File: config.mk
export PLATFORM = asap7
export DESIGN_NAME = serial_adder_flat
export DESIGN_NICKNAME = d
export VERILOG_FILES = /design/src/rtl/serial_adder_if.sv /design/src/rtl/serial_adder.sv /design/src/flat_wrapper.sv
export SDC_FILE = /design/constraint.sdc
export NUM_CORES = 1
export LEC_CHECK = 0
export ABC_AREA = 1
export BUFFER_PORTS_ARGS = -buffer_cell BUFx2_ASAP7_75t_R
export CORE_MARGIN = 2
export CORE_UTILIZATION = 52
export CORNER = TC
export DETAILED_ROUTE_END_ITERATION = 12
export PLACE_DENSITY = 0.8
export SYNTH_ARGS = -nofsm -noshare
export SYNTH_HDL_FRONTEND = slang
export SYNTH_SLANG_ARGS = --single-unit
export TNS_END_PERCENT = 30
File: constraint.sdc
# times in ps, capacitances in fF
create_clock -name clk -period 210 [get_ports clk]
set_clock_uncertainty 20 [all_clocks]
set_input_delay 0 -clock clk [delete_from_list [all_inputs] [get_ports clk]]
set_output_delay 0 -clock clk [all_outputs]
set_load 1 [all_outputs]
File: src/rtl/serial_adder_if.sv
// Operand/result bundle for the bit-serial adder; master issues start+operands, slave returns busy/done/result.
interface serial_adder_if #(parameter int WIDTH = 8);
    logic             start;
    logic [WIDTH-1:0] a;
    logic [WIDTH-1:0] b;
    logic             cin;
    logic             busy;
    logic             done;
    logic [WIDTH-1:0] sum;
    logic             cout;

    modport master (output start, a, b, cin, input busy, done, sum, cout);
    modport slave  (input start, a, b, cin, output busy, done, sum, cout);
endinterface

File: src/rtl/serial_adder.sv
// Bit-serial adder, LSB first: {cout,sum} = a+b+cin; WIDTH cycles busy, done pulses the cycle after.
// No backpressure: start is only honoured in IDLE, ignored while busy or done.
module serial_adder #(
    parameter int WIDTH = 8
) (
    input  logic           clk,
    input  logic           rst_n,
    serial_adder_if.slave  bus
);
    localparam int CW = $clog2(WIDTH);

    typedef enum logic [1:0] {IDLE = 2'd0, RUN = 2'd1, DONE = 2'd2} state_t;

    state_t           state;
    logic [WIDTH-1:0] a_sh;
    logic [WIDTH-1:0] b_sh;
    logic [WIDTH-1:0] res;
    logic [WIDTH-1:0] sum_q;
    logic [CW-1:0]    cnt;
    logic             carry;
    logic             cout_q;
    logic             busy_q;
    logic             done_q;

    logic             s_bit;
    logic             c_next;
    logic             last_bit;

    // Single full-adder cell on the current LSBs.
    assign s_bit    = a_sh[0] ^ b_sh[0] ^ carry;
    assign c_next   = (a_sh[0] & b_sh[0]) | (carry & (a_sh[0] ^ b_sh[0]));
    assign last_bit = (cnt == CW'(WIDTH - 1));

    always_ff @(posedge clk or negedge rst_n) begin
        if (!rst_n) begin
            state  <= IDLE;
            a_sh   <= '0;
            b_sh   <= '0;
            res    <= '0;
            sum_q  <= '0;
            cnt    <= '0;
            carry  <= 1'b0;
            cout_q <= 1'b0;
            busy_q <= 1'b0;
            done_q <= 1'b0;
        end else begin
            case (state)
                IDLE: begin
                    if (bus.start) begin
                        a_sh   <= bus.a;
                        b_sh   <= bus.b;
                        carry  <= bus.cin;
                        cnt    <= '0;
                        state  <= RUN;
                        busy_q <= 1'b1;
                    end
                end
                RUN: begin
                    a_sh  <= a_sh >> 1;
                    b_sh  <= b_sh >> 1;
                    carry <= c_next;
                    res   <= {s_bit, res[WIDTH-1:1]};
                    if (last_bit) begin
                        // Counter is held on the final bit so it never wraps mid-operation.
                        sum_q  <= {s_bit, res[WIDTH-1:1]};
                        cout_q <= c_next;
                        state  <= DONE;
                        busy_q <= 1'b0;
                        done_q <= 1'b1;
                    end else begin
                        cnt <= cnt + 1'b1;
                    end
                end
                DONE: begin
                    state  <= IDLE;
                    done_q <= 1'b0;
                end
                default: begin
                    state  <= IDLE;
                    busy_q <= 1'b0;
                    done_q <= 1'b0;
                end
            endcase
        end
    end

    assign bus.busy = busy_q;
    assign bus.done = done_q;
    assign bus.sum  = sum_q;
    assign bus.cout = cout_q;
endmodule

File: src/flat_wrapper.sv
// flat-port wrapper written by rule: the top's interface ports become plain ports
module serial_adder_flat 
#(
    parameter int WIDTH = 8
)
  (clk, rst_n, bus_start, bus_a, bus_b, bus_cin, bus_busy, bus_done, bus_sum, bus_cout);
  serial_adder_if #(.WIDTH(WIDTH)) bus_i ();
  input  logic clk;
  input  logic rst_n;
  input wire logic [$bits(bus_i.start)-1:0] bus_start;
  input wire logic [$bits(bus_i.a)-1:0] bus_a;
  input wire logic [$bits(bus_i.b)-1:0] bus_b;
  input wire logic [$bits(bus_i.cin)-1:0] bus_cin;
  output wire logic [$bits(bus_i.busy)-1:0] bus_busy;
  output wire logic [$bits(bus_i.done)-1:0] bus_done;
  output wire logic [$bits(bus_i.sum)-1:0] bus_sum;
  output wire logic [$bits(bus_i.cout)-1:0] bus_cout;
  assign bus_i.start = bus_start;
  assign bus_i.a = bus_a;
  assign bus_i.b = bus_b;
  assign bus_i.cin = bus_cin;
  assign bus_busy = bus_i.busy;
  assign bus_done = bus_i.done;
  assign bus_sum = bus_i.sum;
  assign bus_cout = bus_i.cout;
  serial_adder #(.WIDTH(WIDTH)) u_core (.clk(clk), .rst_n(rst_n), .bus(bus_i));
endmodule
==> results of run 1 <==
[power groups by stage]
stage          combinational [W]  sequential (W)  clock [W]
6_report                0.000794        0.000449   0.000127
4_1_cts                 0.000748        0.000444   0.000125
3_5_place_dp            0.000713        0.000452          0
5_1_grt                 0.000830        0.000455   0.000134
3_3_place_gp            0.000705        0.000450          0
2_1_floorplan           0.000568        0.000448          0
[per-layer routing]
metal,routed length [µm],GRT usage [%],part of all wire (%),up-vias
M5,26,2.02,4.1,0
M7,0,0,0,-
M1,-,-,-,892
M4,43,1.55,6.8,25
M3,334,12.6,53,116
M2,226,12.2,36,1249
M6,0,0,0,0
[cell usage after synthesis]
library cell,n
BUFx2,2
BUFx6f,3
BUFx3,3
NAND2x2,1
BUFx4f,1
AND2x2,13
AO22x1,2
DFFASRHQNx1,40
FAx1,1
AND3x1,1
OAI21x1,13
AOI21x1,14
NAND2x1,28
INVx2,4
NOR2x1,11
INVx1,30
AOI22x1,1
OR3x1,1
TIEHIx1,1
OA21x2,18
AO21x1,9
[metrics by stage]
step                      total power (W)  setup TNS [ps]  hold slack (ps)  setup slack [ps]  util (%)
after CTS                         0.00132            -666             1.66             -25.8      77.6
after floorplan                   0.00102            -682            -41.2             -24.3         -
after global placement            0.00116            -520             5.69             -22.4      66.3
after detailed placement          0.00117            -655             5.67             -30.2      66.3
final                             0.00137            -834           -0.362             -30.5      79.0
after global routing              0.00142           -1058             1.50             -37.2      79.0
[worst min path at each step]
stage          cells after the start  slack [ps]                       endpoint
6_report                           4        -0.4  u_core.bus.sum[1]$_DFFE_PN0P_
5_1_grt                            4           1  u_core.bus.sum[5]$_DFFE_PN0P_
4_1_cts                            4           2  u_core.bus.sum[1]$_DFFE_PN0P_
3_5_place_dp                       2           6     u_core.b_sh[7]$_DFFE_PN0P_
3_3_place_gp                       2           6     u_core.b_sh[7]$_DFFE_PN0P_
2_1_floorplan                      0         -41     u_core.a_sh[0]$_DFFE_PN0P_
[flip-flops by register name, summed over array words and instances (netlist names)]
register and flops:
u_core.cnt 3, u_core.state 2, u_core.bus.busy 1, u_core.bus.sum 8, u_core.b_sh 8, u_core.a_sh 8, u_core.bus.cout 1, u_core.carry 1
u_core.bus.done 1, u_core.res 7
[critical path, cell delays in order (launching register included)]
cell and delay, ps:
DFFASRHQNx1 69, BUFx3 28, AOI21x1 35, BUFx6f 32, AO21x1 19, AND2x2 20
[logic make-up after synthesis]
kind of cell	after synthesis
compound gates	57
simple gates	55
buf+inv	43
flops	40
fa+ha+maj	1
other cells	1
[area by class of cell]
cell class                      instances  share of cell area, %
Sequential cell                        40                   35.6
Multi-Input combinational cell        113                   27.8
Timing Repair Buffer                  125                   23.3
Tie cell                               40                   4.11
Inverter                               34                   3.69
Tap cell                               54                   3.69
Clock buffer                            7                   1.51
Clock inverter                          1                  0.171
Timing Repair inverter                  1                  0.137
[repair_timing]
action	CTS	global route
cloned	0	1
endpoints found under the hold margin	60	0
endpoints found under the setup margin	37	39
hold buffers	71	0
gates resized for setup	3	11
setup buffers	1	2
pin swaps	6	8
==> results.json, run 1 <==
{
  "status": "finished with violations",
  "failed_checks": "hold timing, setup timing",
  "synth_top_area_share_pct": 52.3,
  "cts.sinks": 40,
  "synth_top_cell_by_area": "DFFASRHQNx1",
  "grt_setup_unrepaired": "true",
  "cp.required_ps": 229,
  "peakVddDrop_uv": 8620,
  "initialDrtViolationCount": 91,
  "routedWlPerCell_um": 1.52,
  "crit_arrival_ps": 260,
  "ys_seq_elements": 40,
  "timing.final.ws_setup_ps": -30.5,
  "r2r_start": "u_core.state[0]$_DFFE_PN0P_",
  "vias_per_cell": 5.50,
  "end_kind": "register",
  "relSlewSlack_pct": 45.3,
  "clockBufferDepth": 2,
  "ys_types": 21,
  "die_area_um2": 131,
  "regToRegEndpoint": "u_core.cnt[2]$_DFFE_PN0P_",
  "ctsHtreeMaxLevel": 2,
  "rows": 27,
  "finalHoldViolCount": 2,
  "dp.cells": 332,
  "initial_utilization_pct": 53.7,
  "setup_violations": 38,
  "r2r_cells": 5,
  "multi_input_area_um2": 11.9,
  "syn-cell-area_um2": 29.0,
  "crit_start": "u_core.state[0]$_DFFE_PN0P_",
  "core_area_um2": 53.9,
  "grt_max_degree": 41,
  "wl_um": 630,
  "ys_seq_area_share_pct": 52.3,
  "dpl_cell_area_um2": 35.8,
  "p_per_area_nw_per_um2": 32100,
  "synth_comb_area_leader": "compound AO/OA/AOI/OAI gates",
  "path_class": "register to register",
  "instances_no_fill": 415,
  "yosys_warnings": 1,
  "power_leakage_nw": 30.6,
  "worst_pin_slew_ps": 175,
  "final.period_utilization_pct": 115,
  "cp-start-kind": "register",
  "seqPwrFrac_pct": 32.8,
  "syn_inst": 197,
  "crit_fanout": 7,
  "area_delta_synth_final_pct": 47.1,
  "drive_above_1_share_pct": 48.5,
  "fmax_mhz": 4160,
  "port_buffers": 30,
  "clk_latency_ps": 55,
  "synthAdderAreaFrac_pct": 0.705,
  "ios": 31,
  "grtUsageTotal_pct": 5.88,
  "clk_pin_slew_ps": 38,
  "postLayoutCellArea_um2": 42.6,
  "ant_nets": 0,
  "finalNetCount": 381,
  "mostFrequentLayoutCells": "BUFx2, DFFASRHQNx1, TIEHIx1",
  "cts_tree": "done",
  "die_w_um": 11.5,
  "min_period_ps": 240,
  "grt_pass1_wl_mm": 1.03,
  "p_sw_w": 0.000548,
  "regArea_um2": 15.2,
  "gp_congestion": 0.545,
  "drv_slew": 0,
  "hpwl_um": 374,
  "fill_cells": 238,
  "via_count": 2282,
  "grt_remaining_overflow": 0,
  "drv_cap": 0,
  "grt_pass1_vias": 2202,
  "synthTopCellsByArea": "DFFASRHQNx1, NAND2x1, OA21x2",
  "p_sw_share_pct": 40.0,
  "syn_area_per_cell_um2": 0.147,
  "final_common_cell": "BUFx2",
  "power.internal_w": 0.000822,
  "crit_end": "u_core.cnt[2]$_DFFE_PN0P_",
  "hp-class": "primary input to asynchronous set/reset pin",
  "p_comb_share_pct": 58.0,
  "synth_xor_area_share_pct": 0,
  "synth_compound_area_share_pct": 21.3,
  "rrSetupSlack_ps": -30,
  "drc": 0,
  "dr.pass1.iters": 4,
  "cts_root_buf": "BUFx2",
  "holdWs_ps": -0.362,
  "cts_made_buffers": 5,
  "diodes": 0,
  "die_h_um": 11.5,
  "synth-simple-area-share_pct": 16.8,
  "pwr-share-clk_pct": 9.2
}
(Power assumes the default switching activity.)
==> run 2, diff against run 1 <==
==> constraint.sdc (replaced) <==
# times in ps, capacitances in fF
create_clock -name clk -period 210 [get_ports clk]
set_clock_uncertainty 20 [all_clocks]
set_input_delay 21 -clock clk [delete_from_list [all_inputs] [get_ports clk]]
set_output_delay 21 -clock clk [all_outputs]
set_load 1 [all_outputs]
==> run 2 against run 1 <==
Effect of this change:
- routed wire length down 7.5%
- first-iteration DRC count down 21%
- largest cell class unchanged
- setup slack better by 6.1 ps
- register-to-register slack better by 6 ps
- the run still ends with hold timing, setup timing unresolved
- utilization down 1.4 points
- cell area down 1.8%
- clock power down 20%
- non-clock buffer count down 10
- sequential cell count unchanged
- combinational power up 3.9%
==> results.json, run 2 (same netlist as run 1, synthesis figures left out) <==
{
  "regToRegEndpoint": "u_core.a_sh[5]$_DFFE_PN0P_",
  "drive_above_1_share_pct": 48.0,
  "grt_max_degree": 28,
  "cp-start-kind": "register",
  "cts_made_buffers": 5,
  "r2r_cells": 5,
  "end_kind": "register",
  "timing.final.ws_setup_ps": -24.4,
  "grt_remaining_overflow": 0,
  "diodes": 0,
  "wl_um": 583,
  "grt_setup_unrepaired": "true",
  "grt_pass1_vias": 2164,
  "die_h_um": 11.5,
  "routedWlPerCell_um": 1.44,
  "status": "finished with violations",
  "final.period_utilization_pct": 112,
  "cts_tree": "done",
  "grtUsageTotal_pct": 5.64,
  "dp.cells": 335,
  "die_area_um2": 131,
  "cp.required_ps": 226,
  "multi_input_area_um2": 11.8,
  "fill_cells": 240,
  "die_w_um": 11.5,
  "worst_pin_slew_ps": 69.3,
  "cts.sinks": 40,
  "peakVddDrop_uv": 7980,
  "clk_latency_ps": 55,
  "finalNetCount": 371,
  "dpl_cell_area_um2": 36.0,
  "holdWs_ps": -0.0604,
  "crit_arrival_ps": 250,
  "initial_utilization_pct": 53.7,
  "postLayoutCellArea_um2": 41.9,
  "drv_cap": 0,
  "fmax_mhz": 4270,
  "drv_slew": 0,
  "initialDrtViolationCount": 72,
  "clockBufferDepth": 2,
  "power_leakage_nw": 30.1,
  "hp-class": "primary input to asynchronous set/reset pin",
  "crit_fanout": 7,
  "setup_violations": 38,
  "ios": 31,
  "port_buffers": 30,
  "ctsHtreeMaxLevel": 2,
  "instances_no_fill": 404,
  "cts_root_buf": "BUFx2",
  "relSlewSlack_pct": 78.3,
  "area_delta_synth_final_pct": 44.5,
  "gp_congestion": 0.541,
  "failed_checks": "hold timing, setup timing",
  "vias_per_cell": 5.51,
  "regArea_um2": 15.2,
  "clk_pin_slew_ps": 38,
  "drc": 0,
  "core_area_um2": 53.9,
  "finalHoldViolCount": 1,
  "grt_pass1_wl_um": 991,
  "ant_nets": 0,
  "path_class": "register to register",
  "rows": 27,
  "via_count": 2226,
  "p_per_area_nw_per_um2": 32800,
  "final_common_cell": "BUFx2",
  "dr.pass1.iters": 3,
  "mostFrequentLayoutCells": "BUFx2, DFFASRHQNx1, TIEHIx1",
  "r2r_start": "u_core.state[1]$_DFFE_PN0P_",
  "hpwl_um": 384,
  "min_period_ps": 234,
  "rrSetupSlack_ps": -24
}
==> run 2: timing repair <==
item                       CTS  global route
hold buffers                53             1
cloned                       1             0
setup buffers                5             2
hold endpoints to repair    58             1
setup endpoints to repair   37            39
resized for setup            6            12
pin swaps                   10             4
==> run 2: final cells by class <==
type,count,share of cell area [%]
Tap cell,54,3.76
Multi-Input combinational cell,113,28.1
Sequential cell,40,36.2
Timing Repair inverter,1,0.174
Timing Repair Buffer,115,22.5
Inverter,34,3.83
Tie cell,40,4.18
Clock inverter,2,0.348
Clock buffer,5,0.871
==> run 2: per-layer routing <==
metal  vias to the layer above  wire length [µm]  track usage [%]
M6                           0                 0                0
M5                           0                23             2.06
M4                          28                45             1.61
M3                         125               302             11.6
M7                           -                 0                0
M2                        1202               211             12.1
M1                         871                 -                -
==> run 2: worst max-delay path, stage by stage, from the launching register on <==
cell,delay (ps)
DFFASRHQNx1,76
INVx2,15
AOI21x1,39
INVx3,28
AND2x4,27
AOI21x1,11
==> run 2: per-stage QoR <==
stage / util (%) / hold WS [ps] / TNS (ps) / power (W) / worst slack (ps)
after floorplan: - / -20.2 / -682 / 0.00102 / -24.3
after global placement: 66.7 / 9.20 / -472 / 0.00116 / -23.0
after detailed placement: 66.7 / 9.41 / -602 / 0.00117 / -28.9
after CTS: 76.0 / 2.03 / -611 / 0.00132 / -21.8
after global routing: 77.6 / 0.240 / -1036 / 0.00143 / -33.2
final: 77.6 / -0.0604 / -748 / 0.00138 / -24.4
==> run 2: worst max path at each step <==
stage | from | endpoint | slack [ps]
floorplan | u_core.state[1]$_DFFE_PN0P_ | u_core.b_sh[5]$_DFFE_PN0P_ | -24
global placement | u_core.state[1]$_DFFE_PN0P_ | u_core.a_sh[2]$_DFFE_PN0P_ | -23
detailed placement | u_core.state[1]$_DFFE_PN0P_ | u_core.a_sh[3]$_DFFE_PN0P_ | -29
CTS | u_core.state[1]$_DFFE_PN0P_ | u_core.a_sh[2]$_DFFE_PN0P_ | -22
global route | u_core.state[1]$_DFFE_PN0P_ | u_core.a_sh[6]$_DFFE_PN0P_ | -33
finish | u_core.state[1]$_DFFE_PN0P_ | u_core.a_sh[5]$_DFFE_PN0P_ | -24
==> run 2: where the power goes <==
part	internal, W	switching (W)	total [W]
logic	0.000424	0.000401	0.000825
registers	0.000376	0.0000713	0.000448
clock network	0.0000284	0.0000738	0.000102
total	0.000829	0.000546	0.00137
==> run 3, diff against run 2 <==
--- a/config.mk
+++ b/config.mk
@@ -11,7 +11,7 @@
 export CORE_UTILIZATION = 52
 export CORNER = TC
 export DETAILED_ROUTE_END_ITERATION = 12
-export PLACE_DENSITY = 0.8
+export PLACE_DENSITY = 0.78
 export SYNTH_ARGS = -nofsm -noshare
 export SYNTH_HDL_FRONTEND = slang
 export SYNTH_SLANG_ARGS = --single-unit
==> run 3 against run 2 <==
Effect of this change:
- the run ends with setup timing unresolved
- sequential power is essentially flat
- register-to-register slack better by 3 ps
- die area is the same
- critical path depth rose by 1
- sequential cell count unchanged
- combinational power about the same
- via count shrank 0.40%
- clock power grew 8%
- non-clock buffer count is 3 lower
- global-route usage is 0.34 points higher
- count of clock-buffer cells in the layout unchanged
- critical path type unchanged
- critical endpoint is now u_core.b_sh[1]$_DFFE_PN0P_
==> results.json, run 3 (same netlist as run 1, synthesis figures left out) <==
{
  "utilization_pct": 78.2,
  "grt_pass1_wl_mm": 1.04,
  "core_area_um2": 53.9,
  "initial_utilization_pct": 53.7,
  "drive_above_1_share_pct": 47.7,
  "min_period_ps": 231,
  "mostFrequentLayoutCells": "BUFx2, DFFASRHQNx1, TIEHIx1",
  "regArea_um2": 15.2,
  "via_count": 2217,
  "crit_start": "u_core.state[0]$_DFFE_PN0P_",
  "area_delta_synth_final_pct": 45.5,
  "failed_checks": "setup timing",
  "drv_cap": 0,
  "crit_fanout": 7,
  "ctsHtreeMaxLevel": 2,
  "dr.pass1.iters": 2,
  "grt_pass1_vias": 2229,
  "fmax_mhz": 4330,
  "clk_latency_ps": 56,
  "routedWlPerCell_um": 1.55,
  "setup_violations": 40,
  "end_kind": "register",
  "port_buffers": 30,
  "m3_usage_pct": 13.1,
  "ant_nets": 0,
  "gp_congestion": 0.529,
  "multi_input_area_um2": 11.9,
  "clockBufferDepth": 2,
  "r2r_cells": 6,
  "cp.required_ps": 229,
  "p_per_area_nw_per_um2": 32700,
  "cts_tree": "done",
  "timing.final.ws_setup_ps": -21.0,
  "fill_cells": 238,
  "hpwl_um": 388,
  "power_leakage_nw": 31.2,
  "relSlewSlack_pct": 43.3,
  "grt_max_degree": 41,
  "cts.sinks": 40,
  "rows": 27,
  "grt_remaining_overflow": 0,
  "status": "finished with violations",
  "drc": 0,
  "busiest_layer": "M3",
  "cts_root_buf": "BUFx2",
  "cts_made_buffers": 5,
  "die_area_um2": 131,
  "finalNetCount": 368,
  "path_class": "register to register",
  "initialDrtViolationCount": 37,
  "ios": 31,
  "crit_arrival_ps": 250,
  "die_w_um": 11.5,
  "final_common_cell": "BUFx2",
  "grt_setup_unrepaired": "true",
  "dpl_worst_slack_ps": -33.0,
  "grtUsageTotal_pct": 5.99,
  "worst_pin_slew_ps": 182,
  "hp-class": "primary input to register",
  "final.period_utilization_pct": 110,
  "use_m4_pct": 1.88,
  "r2r_start": "u_core.state[0]$_DFFE_PN0P_",
  "drv_slew": 0,
  "hold_depth": 5,
  "cp-start-kind": "register",
  "peakVddDrop_uv": 7860,
  "clk_pin_slew_ps": 38,
  "min-delay-start": "bus_start",
  "wl_um": 622,
  "m2_usage_pct": 11.5,
  "die_h_um": 11.5,
  "finalHoldViolCount": 0,
  "vias_per_cell": 5.51,
  "diodes": 0
}
run 3: path summary, 6_finish.rpt:
| path | slack, ps | endpoint |
|---|---|---|
| min in group asynchronous | 31 | u_core.bus.sum[7]$_DFFE_PN0P_ |
| min reg2reg | 34 | u_core.bus.sum[3]$_DFFE_PN0P_ |
| max | -21 | u_core.b_sh[1]$_DFFE_PN0P_ |
| max in group asynchronous | 95 | u_core.a_sh[2]$_DFFE_PN0P_ |
| max reg2reg | -21 | u_core.b_sh[1]$_DFFE_PN0P_ |
| min | 6 | u_core.bus.busy$_DFFE_PN0P_ |
run 3: cell type report:
cell class              instances  area share [%]
multi-input cells             113            28.3
flip-flops and latches         40            36.0
clock inverters                 3           0.519
repair buffers                112            22.4
clock buffers                   5           0.865
tie cells                      40            4.15
repair inverters                1           0.138
well taps                      54            3.74
inverters                      34            3.91
run 3: critical path, stage by stage, from the launching register on:
cell	delay, ps
DFFASRHQNx1	71
BUFx3	26
AOI21x1	23
BUFx6f	29
INVx6	11
AND2x4	20
AOI21x1	12
run 3: power by group:
| group | switching, W | total, W | internal, W |
|---|---|---|---|
| Clock | 0.0000800 | 0.000110 | 0.0000303 |
| Sequential | 0.0000703 | 0.000446 | 0.000376 |
| Combinational | 0.000404 | 0.000822 | 0.000418 |
run 3: routing by layer:
| layer | routed length [µm] | share of wire, % |
|---|---|---|
| M2 | 201 | 32 |
| M3 | 338 | 54 |
| M4 | 52 | 8.4 |
| M5 | 30 | 4.8 |
| M6 | 0 | 0 |
| M7 | 0 | 0 |
run 3: metrics by stage:
step	power, W	instance area, µm²	std cells	hold WS [ps]	TNS [ps]
after floorplan	0.00102	30.9	236	-20.2	-682
after global placement	0.00114	35.8	333	23.6	-571
after detailed placement	0.00115	35.8	333	24.2	-665
after CTS	0.00134	41.5	399	5.13	-513
after global routing	0.00143	42.2	402	3.73	-848
final	0.00138	42.2	402	5.82	-595
run 3: timing repair:
item	CTS	global route
setup buffers	4	2
cloned	2	1
gates resized for setup	18	14
endpoints found under the hold margin	59	0
endpoints found under the setup margin	39	42
hold buffers	52	0
pin swaps	6	10
